**config.mk**
```make
export PLATFORM = asap7
export DESIGN_NAME = filter_line_sequencer_flat
export DESIGN_NICKNAME = d
export VERILOG_FILES = /design/src/rtl/filter_seq_pkg.sv /design/src/rtl/filter_line_sequencer_if.sv /design/src/rtl/filter_tag_delay.sv /design/src/rtl/filter_line_sequencer.sv /design/src/flat_wrapper.sv
export SDC_FILE = /design/constraint.sdc
export NUM_CORES = 1
export LEC_CHECK = 0
export ABC_AREA = 1
export BUFFER_PORTS_ARGS = -buffer_cell BUFx4_ASAP7_75t_R
export CAP_MARGIN = 15
export CORE_MARGIN = 0.5
export CORE_UTILIZATION = 25
export CORNER = BC
export CTS_BUF_LIST = BUFx2_ASAP7_75t_R BUFx4_ASAP7_75t_R BUFx8_ASAP7_75t_R
export DETAILED_ROUTE_END_ITERATION = 16
export PLACE_DENSITY = 0.43
export REMOVE_ABC_BUFFERS = 1
export SLEW_MARGIN = 20
export SYNTH_ARGS = -nofsm -noshare
export SYNTH_HDL_FRONTEND = slang
export SYNTH_SLANG_ARGS = --single-unit
```
**constraint.sdc**
```tcl
# times in ps, capacitances in fF
create_clock -name clk -period 760 [get_ports clk]
set_input_delay 76 -clock clk [delete_from_list [all_inputs] [get_ports clk]]
set_output_delay 76 -clock clk [all_outputs]
set_load 1 [all_outputs]
```
**src/rtl/filter_seq_pkg.sv**
```systemverilog
// Shared constants, FSM state encoding and the slot tag that travels
// alongside each sample through the external filter's latency.
package filter_seq_pkg;

  localparam int DATA_W    = 8;
  localparam int OUT_W     = 16;
  localparam int LINE_LEN  = 128;
  localparam int HALF_TAPS = 8;
  localparam int FILT_LAT  = 12;
  localparam int MAX_LINES = 256;

  localparam int LINE_W = $clog2(MAX_LINES);
  localparam int IDX_W  = $clog2(LINE_LEN);
  localparam int ADDR_W = LINE_W + IDX_W;

  // Slots fed per line: the line itself plus H zeros on each side
  localparam int N      = LINE_LEN + 2 * HALF_TAPS;
  localparam int SLOT_W = $clog2(N);

  typedef enum logic [1:0] {
    IDLE,
    RUN,
    DRAIN,
    DONE
  } seq_state_e;

  // keep marks a slot whose filter result is a centred, fully-formed sample
  typedef struct packed {
    logic              keep;
    logic [LINE_W-1:0] line;
    logic [IDX_W-1:0]  idx;
  } tag_t;

endpackage

```
**src/rtl/filter_line_sequencer_if.sv**
```systemverilog
// Bundle of the sequencer's control, projection-read, filter and
// filtered-write signals. master = sequencer, slave = its surroundings.
interface filter_line_sequencer_if;
  import filter_seq_pkg::*;

  logic              start;
  logic [LINE_W:0]   num_lines;
  logic              busy;
  logic              done;
  logic [ADDR_W-1:0] in_addr;
  logic              in_re;
  logic [DATA_W-1:0] in_data;
  logic              filt_en;
  logic [DATA_W-1:0] filt_val_in;
  logic [OUT_W-1:0]  filt_val_out;
  logic              out_we;
  logic [ADDR_W-1:0] out_addr;
  logic [OUT_W-1:0]  out_data;

  modport master (
    input  start, num_lines, in_data, filt_val_out,
    output busy, done, in_addr, in_re, filt_en, filt_val_in,
           out_we, out_addr, out_data
  );

  modport slave (
    output start, num_lines, in_data, filt_val_out,
    input  busy, done, in_addr, in_re, filt_en, filt_val_in,
           out_we, out_addr, out_data
  );

endinterface

```
**src/rtl/filter_tag_delay.sv**
```systemverilog
// Shift register that delays slot tags by the filter latency so each tag
// lines up with the filter output it describes.
module filter_tag_delay
  import filter_seq_pkg::*;
#(
  parameter int DEPTH = FILT_LAT + 1
) (
  input  logic clk,
  input  logic reset,
  input  tag_t tag_in,
  output tag_t tag_out,
  output logic pending
);

  tag_t [DEPTH-1:0] pipe_q, pipe_d;

  // Next pipeline contents: new tag enters stage 0, all others move up
  always_comb begin
    pipe_d    = pipe_q;
    pipe_d[0] = tag_in;
    for (int i = 1; i < DEPTH; i++) begin
      pipe_d[i] = pipe_q[i-1];
    end
  end

  // Pipeline registers; reset clears every stage so nothing stale is written
  always_ff @(posedge clk or posedge reset) begin
    if (reset) begin
      pipe_q <= '0;
    end else begin
      pipe_q <= pipe_d;
    end
  end

  // Keeps not yet at the output stage; once clear, the current output
  // stage holds the final write of the run
  always_comb begin
    pending = 1'b0;
    for (int i = 0; i < DEPTH - 1; i++) begin
      pending = pending | pipe_q[i].keep;
    end
  end

  assign tag_out = pipe_q[DEPTH-1];

endmodule

```
**src/rtl/filter_line_sequencer.sv**
```systemverilog
// Streams zero-padded projection lines into the external FIR filter and
// writes back only the centred filter results, one per input sample.
module filter_line_sequencer
  import filter_seq_pkg::*;
(
  input logic                    clk,
  input logic                    reset,
  filter_line_sequencer_if.master io
);

  localparam logic [SLOT_W-1:0] FEED_LO   = SLOT_W'(HALF_TAPS);
  localparam logic [SLOT_W-1:0] FEED_HI   = SLOT_W'(HALF_TAPS + LINE_LEN);
  localparam logic [SLOT_W-1:0] KEEP_LO   = SLOT_W'(2 * HALF_TAPS);
  localparam logic [SLOT_W-1:0] LAST_SLOT = SLOT_W'(N - 1);

  seq_state_e        state_q, state_d;
  logic [SLOT_W-1:0] slot_q, slot_d;
  logic [LINE_W-1:0] line_q, line_d;
  logic [LINE_W:0]   lines_q, lines_d;
  logic              feed_q, feed_d;

  logic issue, feed, keep, pending;
  tag_t tag_in, tag_out;

  // Classify the slot being issued this cycle and build its tag
  always_comb begin
    issue  = (state_q == RUN);
    feed   = issue && (slot_q >= FEED_LO) && (slot_q < FEED_HI);
    keep   = issue && (slot_q >= KEEP_LO);
    tag_in = '0;
    if (keep) begin
      tag_in.keep = 1'b1;
      tag_in.line = line_q;
      tag_in.idx  = IDX_W'(slot_q - KEEP_LO);
    end
  end

  // Sequencing: walk slots within a line, lines within a run, then drain
  always_comb begin
    state_d = state_q;
    slot_d  = slot_q;
    line_d  = line_q;
    lines_d = lines_q;
    feed_d  = feed;
    case (state_q)
      IDLE: begin
        if (io.start) begin
          if (io.num_lines == '0) begin
            state_d = DONE;
          end else begin
            state_d = RUN;
            lines_d = io.num_lines;
            slot_d  = '0;
            line_d  = '0;
          end
        end
      end
      RUN: begin
        if (slot_q == LAST_SLOT) begin
          slot_d = '0;
          if ({1'b0, line_q} == lines_q - 1'b1) begin
            state_d = DRAIN;
            line_d  = '0;
          end else begin
            line_d = line_q + 1'b1;
          end
        end else begin
          slot_d = slot_q + 1'b1;
        end
      end
      DRAIN: begin
        if (!pending) begin
          state_d = DONE;
        end
      end
      DONE: begin
        state_d = IDLE;
      end
      default: begin
        state_d = IDLE;
      end
    endcase
  end

  // Sequencer registers
  always_ff @(posedge clk or posedge reset) begin
    if (reset) begin
      state_q <= IDLE;
      slot_q  <= '0;
      line_q  <= '0;
      lines_q <= '0;
      feed_q  <= 1'b0;
    end else begin
      state_q <= state_d;
      slot_q  <= slot_d;
      line_q  <= line_d;
      lines_q <= lines_d;
      feed_q  <= feed_d;
    end
  end

  filter_tag_delay #(
    .DEPTH (FILT_LAT + 1)
  ) u_tag_delay (
    .clk     (clk),
    .reset   (reset),
    .tag_in  (tag_in),
    .tag_out (tag_out),
    .pending (pending)
  );

  assign io.busy        = (state_q == RUN) || (state_q == DRAIN);
  assign io.done        = (state_q == DONE);
  assign io.filt_en     = io.busy;
  assign io.in_re       = feed;
  assign io.in_addr     = feed ? {line_q, IDX_W'(slot_q - FEED_LO)} : '0;
  assign io.filt_val_in = feed_q ? io.in_data : '0;
  assign io.out_we      = tag_out.keep;
  assign io.out_addr    = {tag_out.line, tag_out.idx};
  assign io.out_data    = io.filt_val_out;

endmodule

```
**src/flat_wrapper.sv**
```systemverilog
// flat-port wrapper written by rule: the top's interface ports become plain ports
module filter_line_sequencer_flat import filter_seq_pkg::*;
  (clk, reset, io_start, io_num_lines, io_in_data, io_filt_val_out, io_busy, io_done, io_in_addr, io_in_re, io_filt_en, io_filt_val_in, io_out_we, io_out_addr, io_out_data);
  filter_line_sequencer_if io_i ();
  input logic clk;
  input logic reset;
  input wire logic [$bits(io_i.start)-1:0] io_start;
  input wire logic [$bits(io_i.num_lines)-1:0] io_num_lines;
  input wire logic [$bits(io_i.in_data)-1:0] io_in_data;
  input wire logic [$bits(io_i.filt_val_out)-1:0] io_filt_val_out;
  output wire logic [$bits(io_i.busy)-1:0] io_busy;
  output wire logic [$bits(io_i.done)-1:0] io_done;
  output wire logic [$bits(io_i.in_addr)-1:0] io_in_addr;
  output wire logic [$bits(io_i.in_re)-1:0] io_in_re;
  output wire logic [$bits(io_i.filt_en)-1:0] io_filt_en;
  output wire logic [$bits(io_i.filt_val_in)-1:0] io_filt_val_in;
  output wire logic [$bits(io_i.out_we)-1:0] io_out_we;
  output wire logic [$bits(io_i.out_addr)-1:0] io_out_addr;
  output wire logic [$bits(io_i.out_data)-1:0] io_out_data;
  assign io_i.start = io_start;
  assign io_i.num_lines = io_num_lines;
  assign io_i.in_data = io_in_data;
  assign io_i.filt_val_out = io_filt_val_out;
  assign io_busy = io_i.busy;
  assign io_done = io_i.done;
  assign io_in_addr = io_i.in_addr;
  assign io_in_re = io_i.in_re;
  assign io_filt_en = io_i.filt_en;
  assign io_filt_val_in = io_i.filt_val_in;
  assign io_out_we = io_i.out_we;
  assign io_out_addr = io_i.out_addr;
  assign io_out_data = io_i.out_data;
  filter_line_sequencer u_core (.clk(clk), .reset(reset), .io(io_i));
endmodule
```
# == After elaboration in Yosys (flattened, before gate mapping) ==
# Cells that the tools add are included.
# op_classes
n_lt_le_gt_ge,3
muxes,16
n_reduce_logical,11
n_bitwise,12
eq_ne,10
n_addsub,5
# ops
op,n
8-bit two-way mux,6
8-bit case mux with 2 select lines,2
8-bit by 1-bit adder with 8-bit output (second input constant),2
16-bit two-way mux,1
15-bit two-way mux,1
1-bit OR,11
2-bit two-way mux,5
2-bit inequality test (second input constant),5
8-bit by 9-bit == test with 1-bit output,1
9-bit zero test,1
9-bit by 1-bit subtractor with 9-bit output (second input constant),1
8-bit == test (second input constant),1
8-bit by 4-bit >= comparator with 1-bit output (second input constant),1
8-bit by 5-bit >= comparator with 1-bit output (second input constant),1
8-bit < comparator (second input constant),1
2-bit case mux with 4 select lines,1
4-bit AND reduction,2
7-bit by 4-bit subtractor with 7-bit output (second input constant),1
7-bit by 5-bit subtractor with 7-bit output (second input constant),1
3-bit AND reduction,2
2-bit == test (second input constant),2
1-bit logical AND,3
2-bit by 1-bit == test with 1-bit output (second input constant),1
2-bit zero test,1
other kinds (3),3
# word_totals
in_bits,36
ff_bits,236
elab_cells,101
output_inout_bits,59

# == Longest topological paths before layout ==
# Gate-level depths: netlist of run 1.
# depth
ltp_word,13
ltp_mapped,12
depth_no_buf,11

# == By module ==
# From an unflattened synthesis of run 1, not the netlist that was laid out.
# hier_totals
hier_cells,741
area_unflattened_um2,126.467
# modules_own_cells
mod,seq_area_each_um2,area_each_um2,cells_per_inst,instances
filter_tag_delay,78.849,89.288,428,1
filter_line_sequencer,10.614,37.179,313,1

# == Least setup slack after synthesis of run 1 ==
# No wires, ideal clock.
# synth_timing
path_kind,flip-flop to output port
startpoint,reg u_core.slot_q[4]
endpoint,out io_in_addr[10]
t_arrival_ps,188.0
setup_slack_ps,496.0
path_stages_with_launch,8
n_path_buf,2
t_required_ps,684.0
cell_sequence,DFFASRHQNx1 -> BUFx2 -> AND2x2 -> AND3x1 -> NOR2x1 -> OR4x1 -> BUFx2 -> NOR2x1
# synth_via
elab_chain_cells,4
word_cells_on_any_way,5
classes_between,2 x order compare; 1 x mux; 2 x reduce/logical
# synth_lines
item,line,rtl
start: declaration,filter_line_sequencer.sv:17,"logic [SLOT_W-1:0] slot_q, slot_d;"
start signal: assignment,filter_line_sequencer.sv:95,slot_q <= slot_d;
8-bit by 4-bit >= comparator with 1-bit output,filter_line_sequencer.sv:28,feed = issue && (slot_q >= FEED_LO) && (slot_q < FEED_HI);
1-bit logical AND,filter_line_sequencer.sv:28,
1-bit logical AND *,filter_line_sequencer.sv:28,
15-bit two-way mux *,filter_line_sequencer.sv:116,"assign io.in_addr = feed ? {line_q, IDX_W'(slot_q - FEED_LO)} : '0;"
end: declaration,flat_wrapper.sv:13,output wire logic [$bits(io_i.in_addr)-1:0] io_in_addr;
# Mark *: on every way between the ends. The rest lies on a longest branch, timed or not.

# == Final worst setup path of run 1 ==
# layout_timing
startpoint,reg u_core.slot_q[4]
endpoint,out io_in_addr[4]
# layout_via
elab_chain_cells,4
word_cells_on_any_way,6
classes_between,1 x add/sub; 2 x order compare; 1 x mux; 2 x reduce/logical
# layout_lines
item,line
8-bit by 4-bit >= comparator with 1-bit output,filter_line_sequencer.sv:28
1-bit logical AND (2 in series),filter_line_sequencer.sv:28
15-bit two-way mux *,filter_line_sequencer.sv:116
# Marks and branches as above.

==> results_dict.tcl, run 1 <==
set metrics [dict create \
    cts_setup_buffers 0 \
    outcome "complete, no violations" \
    synthCells 742 \
    hpwl_um 990.4 \
    ant_nets 0 \
    synth.area.top_cells "DFFASRHQNx1, INVx1, NOR2x1" \
    core_sq_um 495.0 \
    m3_length_um 751 \
    grt_use_total_pct 3.614 \
    yosysUniqueCellTypes 31 \
    fillerInstances 2358 \
    drive_gt1_share_pct 15.38 \
    avgViaCountPerCell 5.001 \
    report.final.slew_viol_count 0 \
    startpoint_type "flip-flop" \
    fin_util_pct 30.84 \
    start_util_pct 25.40 \
    min_path_type "flip-flop to flip-flop" \
    hold_buffers 0 \
    cts_tree "built" \
    antenna_cells 0 \
    crit_path_end_kind "primary output" \
    synth_top_area_share_pct 71.15 \
    ios 95 \
    switchingPower_uw 347.3 \
    hold_ws_ps 26.51 \
    dr_wl_m4_um 104 \
    clkPwrFrac_pct 41.5 \
    wl_per_cell_um 1.258 \
    hold_viol 0 \
    cts_max_path_buffers 3 \
    ir_drop_v 0.001613 \
    grt.overflow.total 0 \
    internal-power_uw 626.6 \
    worst_clock_skew_ps 4.686 \
    synth.avg_cell_area_sq_um 0.1695 \
    drt-m2-wl_um 594 \
    worst-setup-path-type "flip-flop to primary output" \
    total_power_uw 974.0 \
    fin_crit_sh_pct 51.74 \
    die_area_sq_um 548.8 \
    nets 1074 \
    cellPowerDensity_nw_per_um2 6380 \
    max_freq_mhz 2543 \
    setup_viol 0 \
    clock_latency_ps 64 \
    grt_first_pass_wirelength_mm 2.664 \
    cts_root_buf "BUFx8" \
    leakage_nw 56.08 \
    yosysSeqAreaShare_pct 71.15 \
    yosys_register_bits 236 \
    htreeDepth 1 \
    detail_route.wirelength_mm 1.540 \
    min_period_ps 393.2 \
    synth_area_leader_cell "DFFASRHQNx1" \
    clkSlewWorstSetupHoldPaths_ps 12 \
    rows 82 \
    worstPathMaxFanout 14 \
    power_frac_seq_pct 33.7 \
    first_global_vias 5909 \
    syn_area_sq_um 125.7 \
    areaGrowthSynthToFinish_pct 21.42 \
    tns_ps 0 \
    cts_resized 0 \
    cap_violations 0 \
    swShare_pct 35.66 \
    rsz0062_at_grt "no" \
    globalplace.congestion 0.4955 \
    crit_required_ps 684 \
    worstMarginPinSlew_ps 176.4 \
    vias 6121 \
    drtPass1Iterations 2 \
    cp.arrival_ps 317 \
    grt_max_degree 115 \
    clkSinkCount 236 \
    drc 0 \
    pwr-share-comb_pct 24.8 \
    yosysWarningCount 1 \
    drtIter0Drc 173 \
    io_buffer_count 62 \
    numCtsBuffers 28 \
    die_w_um 23.43 \
    relSlewSlack_pct 44.88 \
    die_y_um 23.43 \
]
-- placed cells by master (no fill, tap or decap), types with 11 or more instances in the layout --
cell type    synthesis  final
NAND2x1             28     28
INVx1              253    252
AOI21x1             12     12
AND3x1              11     11
AO21x1              17     17
TIEHIx1              1    236
BUFx8                0     37
DFFASRHQNx1        236    236
OAI21x1             14     14
BUFx2               31     12
NOR2x1              70     70
XOR2x2              11     11
BUFx4                0     62
-- layout make-up --
type	instances	area, sq um	share of cell area (%)
inverter	257	11.33	7.421
sequential	236	89.46	58.60
clock inverter	3	0.2479	0.1624
tap	164	4.782	3.132
clock buffer	49	7.348	4.813
multi-input combinational	214	22.29	14.60
timing repair buffer	65	6.882	4.508
tie	236	10.32	6.762
-- per-layer routing --
metal,vias to the layer above,part of all wire (%),track usage (%)
M4,84,6.8,1.494
M5,14,5.1,1.147
M1,2400,-,-
M7,-,0,0
M6,0,0.65,0.1959
M2,3464,39,7.354
M3,159,49,7.567
-- registers in the layout (all words and copies together) (netlist names) --
name and flops:
u_core.line_q 8, u_core.u_tag_delay.tag_out 16, u_core.feed_q 1, u_core.lines_q 9, u_core.slot_q 8, u_core.state_q 2, u_core.u_tag_delay.pipe_d 192
-- final timing paths --
check	cells after the start	startpoint	to	slack, ps
worst max-delay path	7	u_core.slot_q[4]	io_in_addr[4]	367
worst min-delay path	1	u_core.u_tag_delay.pipe_d[96]	u_core.u_tag_delay.pipe_d[112]	27
worst max register to register	8	u_core.state_q[0]	u_core.line_q[6]	486
worst min register to register	1	u_core.u_tag_delay.pipe_d[96]	u_core.u_tag_delay.pipe_d[112]	27
max in group asynchronous	4	reset	u_core.lines_q[3]	567
min in group asynchronous	2	reset	u_core.u_tag_delay.tag_out[2]	32
-- per-stage QoR --
step	worst slack, ps	cell area (sq um)	instances
after floorplan	235.6	133.4	943
after global placement	434.6	144.8	1171
after detailed placement	432.3	144.8	1171
after CTS	361.6	152.3	1223
after global routing	354.7	152.7	1224
final	366.8	152.7	1224
-- Yosys cell counts --
cell,number
BUFx3,1
OR4x1,2
INVx1,253
AO21x2,1
NOR2x2,5
NOR3x1,4
AO21x1,17
AND2x2,9
AOI211x1,1
AND3x1,11
NAND2x2,2
AND2x4,1
NAND3x1,7
OAI21x1,14
BUFx6f,2
AND4x1,4
AOI21x1,12
NAND2x1,28
BUFx2,31
TIEHIx1,1
XOR2x2,11
OAI22x1,1
OR2x2,1
XNOR2x2,1
XOR2x1,1
NOR2x1,70
INVx2,4
NAND3x2,1
OA21x2,9
DFFASRHQNx1,236
OR3x1,1
-- logic make-up (layout without fill, tap and decap cells) --
kind of cell | Yosys count | in the layout | share of synthesized area (%)
other | 1 | 236 | 0.03479
DFF | 236 | 236 | 71.15
buffers and inverters | 291 | 374 | 11.09
AOI/OAI and AO/OA | 55 | 55 | 4.661
and+or+nand+nor | 146 | 146 | 11.40
xor gates and xnor gates | 13 | 13 | 1.670
-- critical path: stages (launching register included) --
cell and delay (ps):
DFFASRHQNx1 58, AND2x2 25, AND3x1 24, NOR2x1 9, OR4x1 66, INVx1 32
OA21x2 21, BUFx4 17
-- power by group through the flow --
stage / Sequential [mW] / Combinational (mW) / Clock [mW]
floorplan: 0.330 / 0.214 / 0
global placement: 0.335 / 0.242 / 0
detailed placement: 0.335 / 0.244 / 0
CTS: 0.329 / 0.244 / 0.416
global route: 0.331 / 0.256 / 0.431
finish: 0.328 / 0.241 / 0.404
No activity file was read; power rests on OpenSTA's default activity.
==> run 2: changes to the inputs <==
- ABC_AREA: 1 -> 0
- PLACE_DENSITY: 0.43 -> 0.44
- clock period: 760 -> 385 ps (I/O delays scaled with it)
==> run 2 against run 1 <==
Net effect: synthesized area decreased by 3.6%; global-route usage about the same; via count decreased by 3.3%; core utilization about the same; non-clock buffer count increased by 9; setup slack got worse by 310 ps; wire length decreased by 3.9%; highest routed layer unchanged.
==> results_dict.tcl, run 2 <==
set metrics [dict create \
    yosysSeqAreaShare_pct 73.82 \
    first_global_vias 5475 \
    drive_gt1_share_pct 19.24 \
    grt.overflow.total 0 \
    fillerInstances 2235 \
    drc 0 \
    tns_ps 0 \
    syn_area_sq_um 121.2 \
    clkSlewWorstSetupHoldPaths_ps 12 \
    crit_required_ps 347 \
    areaGrowthSynthToFinish_pct 22.09 \
    rows 81 \
    wl_per_cell_um 1.276 \
    ios 95 \
    clkPwrFrac_pct 26.8 \
    min_period_ps 326.0 \
    drtPass1Iterations 3 \
    worstMarginPinSlew_ps 135.3 \
    cap_violations 0 \
    rsz0062_at_grt "no" \
    pwr-share-comb_pct 20.7 \
    clock_latency_ps 63 \
    cts_tree "built" \
    swShare_pct 26.63 \
    avgViaCountPerCell 5.105 \
    cts_max_path_buffers 3 \
    outcome "complete, no violations" \
    grt_use_total_pct 3.566 \
    yosys_register_bits 236 \
    nets 1013 \
    async_flop_share_pct 100.0 \
    max_freq_mhz 3067 \
    synth_area_leader_cell "DFFASRHQNx1" \
    die_area_sq_um 529.8 \
    worst-r2r-setup-slack_ps 124 \
    final_cell_mix "DFFASRHQNx1, TIEHIx1, INVx1" \
    worstPathMaxFanout 9 \
    seq_area_sq_um 89.46 \
    relSlewSlack_pct 57.72 \
    startpoint_type "flip-flop" \
    report.final.slew_viol_count 0 \
    ant_nets 0 \
    die_y_um 23.02 \
    crit_path_end_kind "primary output" \
    dr_wl_m4_um 126 \
    hold_viol 0 \
    cts_root_buf "BUFx8" \
    clkSinkCount 236 \
    largest_reg_flops 192 \
    synthCells 677 \
    numCtsBuffers 27 \
    multi_input_area_sq_um 18.69 \
    m3_length_um 735 \
    worst_clock_skew_ps 3.620 \
    fin_util_pct 30.86 \
    cp.arrival_ps 288 \
    die_w_um 23.02 \
    io_buffer_count 62 \
    synth.area.top_cells "DFFASRHQNx1, INVx1, BUFx2" \
    fin_crit_sh_pct 84.68 \
    power_frac_seq_pct 52.5 \
    placed_cells 1101 \
    internal-power_mw 2.095 \
    hpwl_um 927 \
    vias 5922 \
    synth_top_area_share_pct 73.82 \
    synth_common_cells "DFFASRHQNx1, INVx1, BUFx2" \
    antenna_cells 0 \
    grt_max_degree 101 \
    grt_first_pass_wirelength_mm 2.541 \
    drtIter0Drc 184 \
    cts_setup_buffers 0 \
    worst-setup-path-type "flip-flop to primary output" \
    globalplace.congestion 0.5012 \
    synth.avg_cell_area_sq_um 0.1790 \
    switchingPower_uw 760.4 \
    leakage_nw 56.86 \
    yosysUniqueCellTypes 35 \
    min_path_type "primary input to flip-flop" \
    setup_viol 0 \
    yosysMostFrequentCell "DFFASRHQNx1" \
    ir_drop_v 0.006976 \
    drt-m2-wl_um 543 \
    yosysWarningCount 1 \
    htreeDepth 1 \
    start_util_pct 25.28 \
    synth_ff_type "DFFASRHQNx1" \
    detail_route.wirelength_mm 1.480 \
    fin_cells 1160 \
    core_sq_um 479.5 \
    cellPowerDensity_nw_per_um2 19300 \
]
run 2: worst max-delay path, stage by stage (launching register included):
cell	delay, ps
DFFASRHQNx1	63
AND3x1	26
NAND2x1	11
XNOR2x2	36
NAND2x1	32
INVx1	19
OA21x2	18
BUFx4	18
run 2: cells by family (layout without fill, tap and decap cells):
logic type,after synthesis,in the layout,share of synthesized area [%]
buffers and inverters,265,351,10.72
DFF,236,236,73.82
and+or+nand+nor,100,100,7.784
AOI/OAI and AO/OA,60,60,5.654
xor gates and xnor gates,15,15,1.985
other,1,236,0.03609
run 2: worst paths after layout:
kind                                                     from                             end  depth (start not counted)
worst max-delay path                         u_core.slot_q[4]                   io_in_addr[5]                          7
worst max register to register              u_core.state_q[0]                u_core.line_q[5]                          6
worst min register to register  u_core.u_tag_delay.pipe_d[78]   u_core.u_tag_delay.pipe_d[94]                          1
min in group asynchronous                               reset  u_core.u_tag_delay.tag_out[10]                          2
worst min-delay path                          io_num_lines[1]               u_core.lines_q[1]                          3
max in group asynchronous                               reset               u_core.lines_q[3]                          3
run 2: area by class of cell:
| type | instances | area share, % |
|---|---|---|
| multi-input combinational | 175 | 12.63 |
| inverter | 227 | 6.730 |
| tap | 162 | 3.193 |
| tie | 236 | 6.977 |
| clock buffer | 45 | 4.631 |
| timing repair buffer | 74 | 5.134 |
| sequential | 236 | 60.47 |
| clock inverter | 5 | 0.2365 |
run 2: per-layer routing:
layer,vias to the layer above,share of wire (%),GRT usage [%]
M1,2282,-,-
M2,3355,37,7.358
M3,200,50,7.363
M4,71,8.5,1.655
M5,14,4.3,1.031
M6,0,0.68,0.2009
M7,-,0,0
run 2: through the flow:
| step | hold slack, ps | cell area, sq um | setup WS [ps] | power (mW) |
|---|---|---|---|---|
| after floorplan | 30.83 | 128.4 | -101.9 | 1.950 |
| after global placement | 30.85 | 140.1 | 128.7 | 2.111 |
| after detailed placement | 31.05 | 140.1 | 126.5 | 2.118 |
| after CTS | 3.362 | 148.0 | 54.60 | 2.889 |
| after global routing | 3.257 | 148.0 | 47.09 | 2.966 |
| final | 7.286 | 148.0 | 58.98 | 2.856 |
run 2: timing repair:
action                                 4_1_cts  5_1_grt
resized for setup                            0        0
endpoints found under the hold margin        9        0
hold buffers                                 9        0
run 2: power by group through the flow:
stage | combinational, mW | clock [mW] | sequential, mW
after floorplan | 0.433 | 0 | 1.52
after global placement | 0.592 | 0 | 1.52
after detailed placement | 0.595 | 0 | 1.52
after CTS | 0.599 | 0.785 | 1.50
after global routing | 0.632 | 0.814 | 1.52
final | 0.591 | 0.764 | 1.50
==> run 3: changes to the inputs <==
- PLACE_DENSITY: 0.44 -> 0.45
- clock period: 385 -> 280 ps (I/O delays scaled with it)
==> run 3 against run 2 <==
Net effect: wire length rose by 4.1%; critical path type unchanged; count of clock-buffer cells in the layout shrank 4; highest routed layer unchanged; design area rose by 1.4%; critical path depth did not move; flip-flop and latch count is the same; largest cell class unchanged; die area unchanged; core utilization grew 0.42 points; critical endpoint is now io_in_addr[2]; cell count increased by 2.4%; first-iteration DRC count increased by 2.2%; register-to-register slack got worse by 83 ps.
==> results_dict.tcl, run 3 (synthesis results as in run 2) <==
set metrics [dict create \
    vias 6090 \
    crit_path_end_kind "primary output" \
    worst_clock_skew_ps 3.596 \
    cts_root_buf "BUFx8" \
    drtPass1Iterations 3 \
    start_util_pct 25.28 \
    clkSlewWorstSetupHoldPaths_ps 13 \
    rsz0062_at_grt "no" \
    worstPathMaxFanout 4 \
    placed_cells 1116 \
    clock_latency_ps 63 \
    io_buffer_count 62 \
    wl_per_cell_um 1.296 \
    tns_ps 0 \
    ir_drop_v 0.009949 \
    min_path_type "primary input to asynchronous set/reset pin" \
    grt_max_degree 57 \
    clkSinkCount 236 \
    grt.overflow.total 0 \
    cellPowerDensity_nw_per_um2 26240 \
    avgViaCountPerCell 5.126 \
    min_period_ps 263.2 \
    die_y_um 23.02 \
    htreeDepth 1 \
    worst-setup-path-type "flip-flop to primary output" \
    report.final.slew_viol_count 0 \
    leakage_nw 58.55 \
    fin_cells 1188 \
    fin_crit_sh_pct 94.01 \
    crit_required_ps 252 \
    first_global_vias 5796 \
    numCtsBuffers 26 \
    relSlewSlack_pct 50.93 \
    core_sq_um 479.5 \
    antenna_cells 0 \
    hpwl_mm 1.010 \
    ios 95 \
    grt_first_pass_wirelength_mm 2.653 \
    detail_route.wirelength_mm 1.540 \
    areaGrowthSynthToFinish_pct 23.75 \
    worstMarginPinSlew_ps 157.0 \
    m3_length_um 790 \
    final_cell_mix "DFFASRHQNx1, TIEHIx1, INVx1" \
    die_w_um 23.02 \
    total_power_mw 3.935 \
    drive_gt1_share_pct 21.54 \
    ant_nets 0 \
    startpoint_type "flip-flop" \
    cts_max_path_buffers 3 \
    largest_reg_flops 192 \
    globalplace.congestion 0.5022 \
    hold_viol 0 \
    die_area_sq_um 529.8 \
    drt-m2-wl_um 551 \
    setup_viol 0 \
    fillerInstances 2226 \
    dr_wl_m4_um 117 \
    cts_tree "built" \
    outcome "complete, no violations" \
    rows 81 \
    cap_violations 0 \
    nets 1043 \
    grt_use_total_pct 3.723 \
    max_freq_mhz 3799 \
    cp.arrival_ps 235 \
    drc 0 \
    drtIter0Drc 188 \
]
-- run 3: cell count changes in the layout (fill, tap and decap cells not counted) --
cell,change
BUFx3,+18
BUFx2,+9
BUFx6f,+3
BUFx8,-2
BUFx24,-1
INVx2,+1
INVx3,-1
INVx4,+1
NAND2x1,-1
NAND2x2,+1
-- run 3: area by class of cell --
| type | count | area, sq um | share of cell area (%) |
|---|---|---|---|
| Sequential cell | 236 | 89.46 | 59.65 |
| Multi-Input combinational cell | 175 | 18.75 | 12.50 |
| Tie cell | 236 | 10.32 | 6.883 |
| Timing Repair Buffer | 105 | 9.973 | 6.650 |
| Inverter | 227 | 9.958 | 6.640 |
| Clock buffer | 41 | 6.357 | 4.239 |
| Tap cell | 162 | 4.724 | 3.150 |
| Clock inverter | 6 | 0.4228 | 0.2819 |
-- run 3: stage by stage --
step	util, %	hold WS (ps)	instance area [sq um]	setup WS [ps]
floorplan	-	30.83	128.4	-196.4
global placement	29.44	30.87	141.2	45.77
detailed placement	29.44	31.05	141.2	44.21
CTS	31.24	5.681	149.8	6.294
global route	31.28	3.736	150.0	5.778
finish	31.28	2.900	150.0	16.78
-- run 3: worst paths after layout --
check,from,endpoint,slack (ps),cells after the start
min in group clk,io_start,u_core.state_q[0],9,4
min,reset,u_core.u_tag_delay.tag_out[10],3,3
min reg2reg,u_core.u_tag_delay.pipe_d[87],u_core.u_tag_delay.pipe_d[103],27,1
max in group asynchronous,reset,u_core.lines_q[2],182,4
max,u_core.slot_q[5],io_in_addr[2],17,7
max reg2reg,u_core.lines_q[0],u_core.line_q[2],41,6
-- run 3: power breakdown --
part | switching (mW) | leakage (nW) | internal, mW | total (mW)
Sequential | 0.195 | 26.7 | 1.82 | 2.02
Combinational | 0.426 | 26.2 | 0.483 | 0.909
Clock | 0.434 | 5.65 | 0.574 | 1.01
Total | 1.06 | 58.5 | 2.88 | 3.94
-- run 3: timing repair --
action                                 in CTS  in global routing
gates cloned                                0                  0
pin swaps                                   1                  1
setup endpoints to repair                   2                  4
setup buffers                               3                  2
endpoints found under the hold margin      21                  0
hold buffers                               20                  0
gates resized for setup                     1                  0
-- run 3: worst max-delay path, stage by stage, from the launching register on --
cell	delay (ps)
DFFASRHQNx1	43
AND3x1	22
NAND2x1	12
XNOR2x2	32
NAND2x2	14
BUFx6f	17
NOR2x1	8
BUFx4	21
-- run 3: routing by layer --
layer	GRT usage [%]	part of all wire (%)
M7	0	0
M6	0.2009	0.65
M5	0.9857	4.5
M4	1.655	7.6
M3	7.937	51
M2	7.536	36
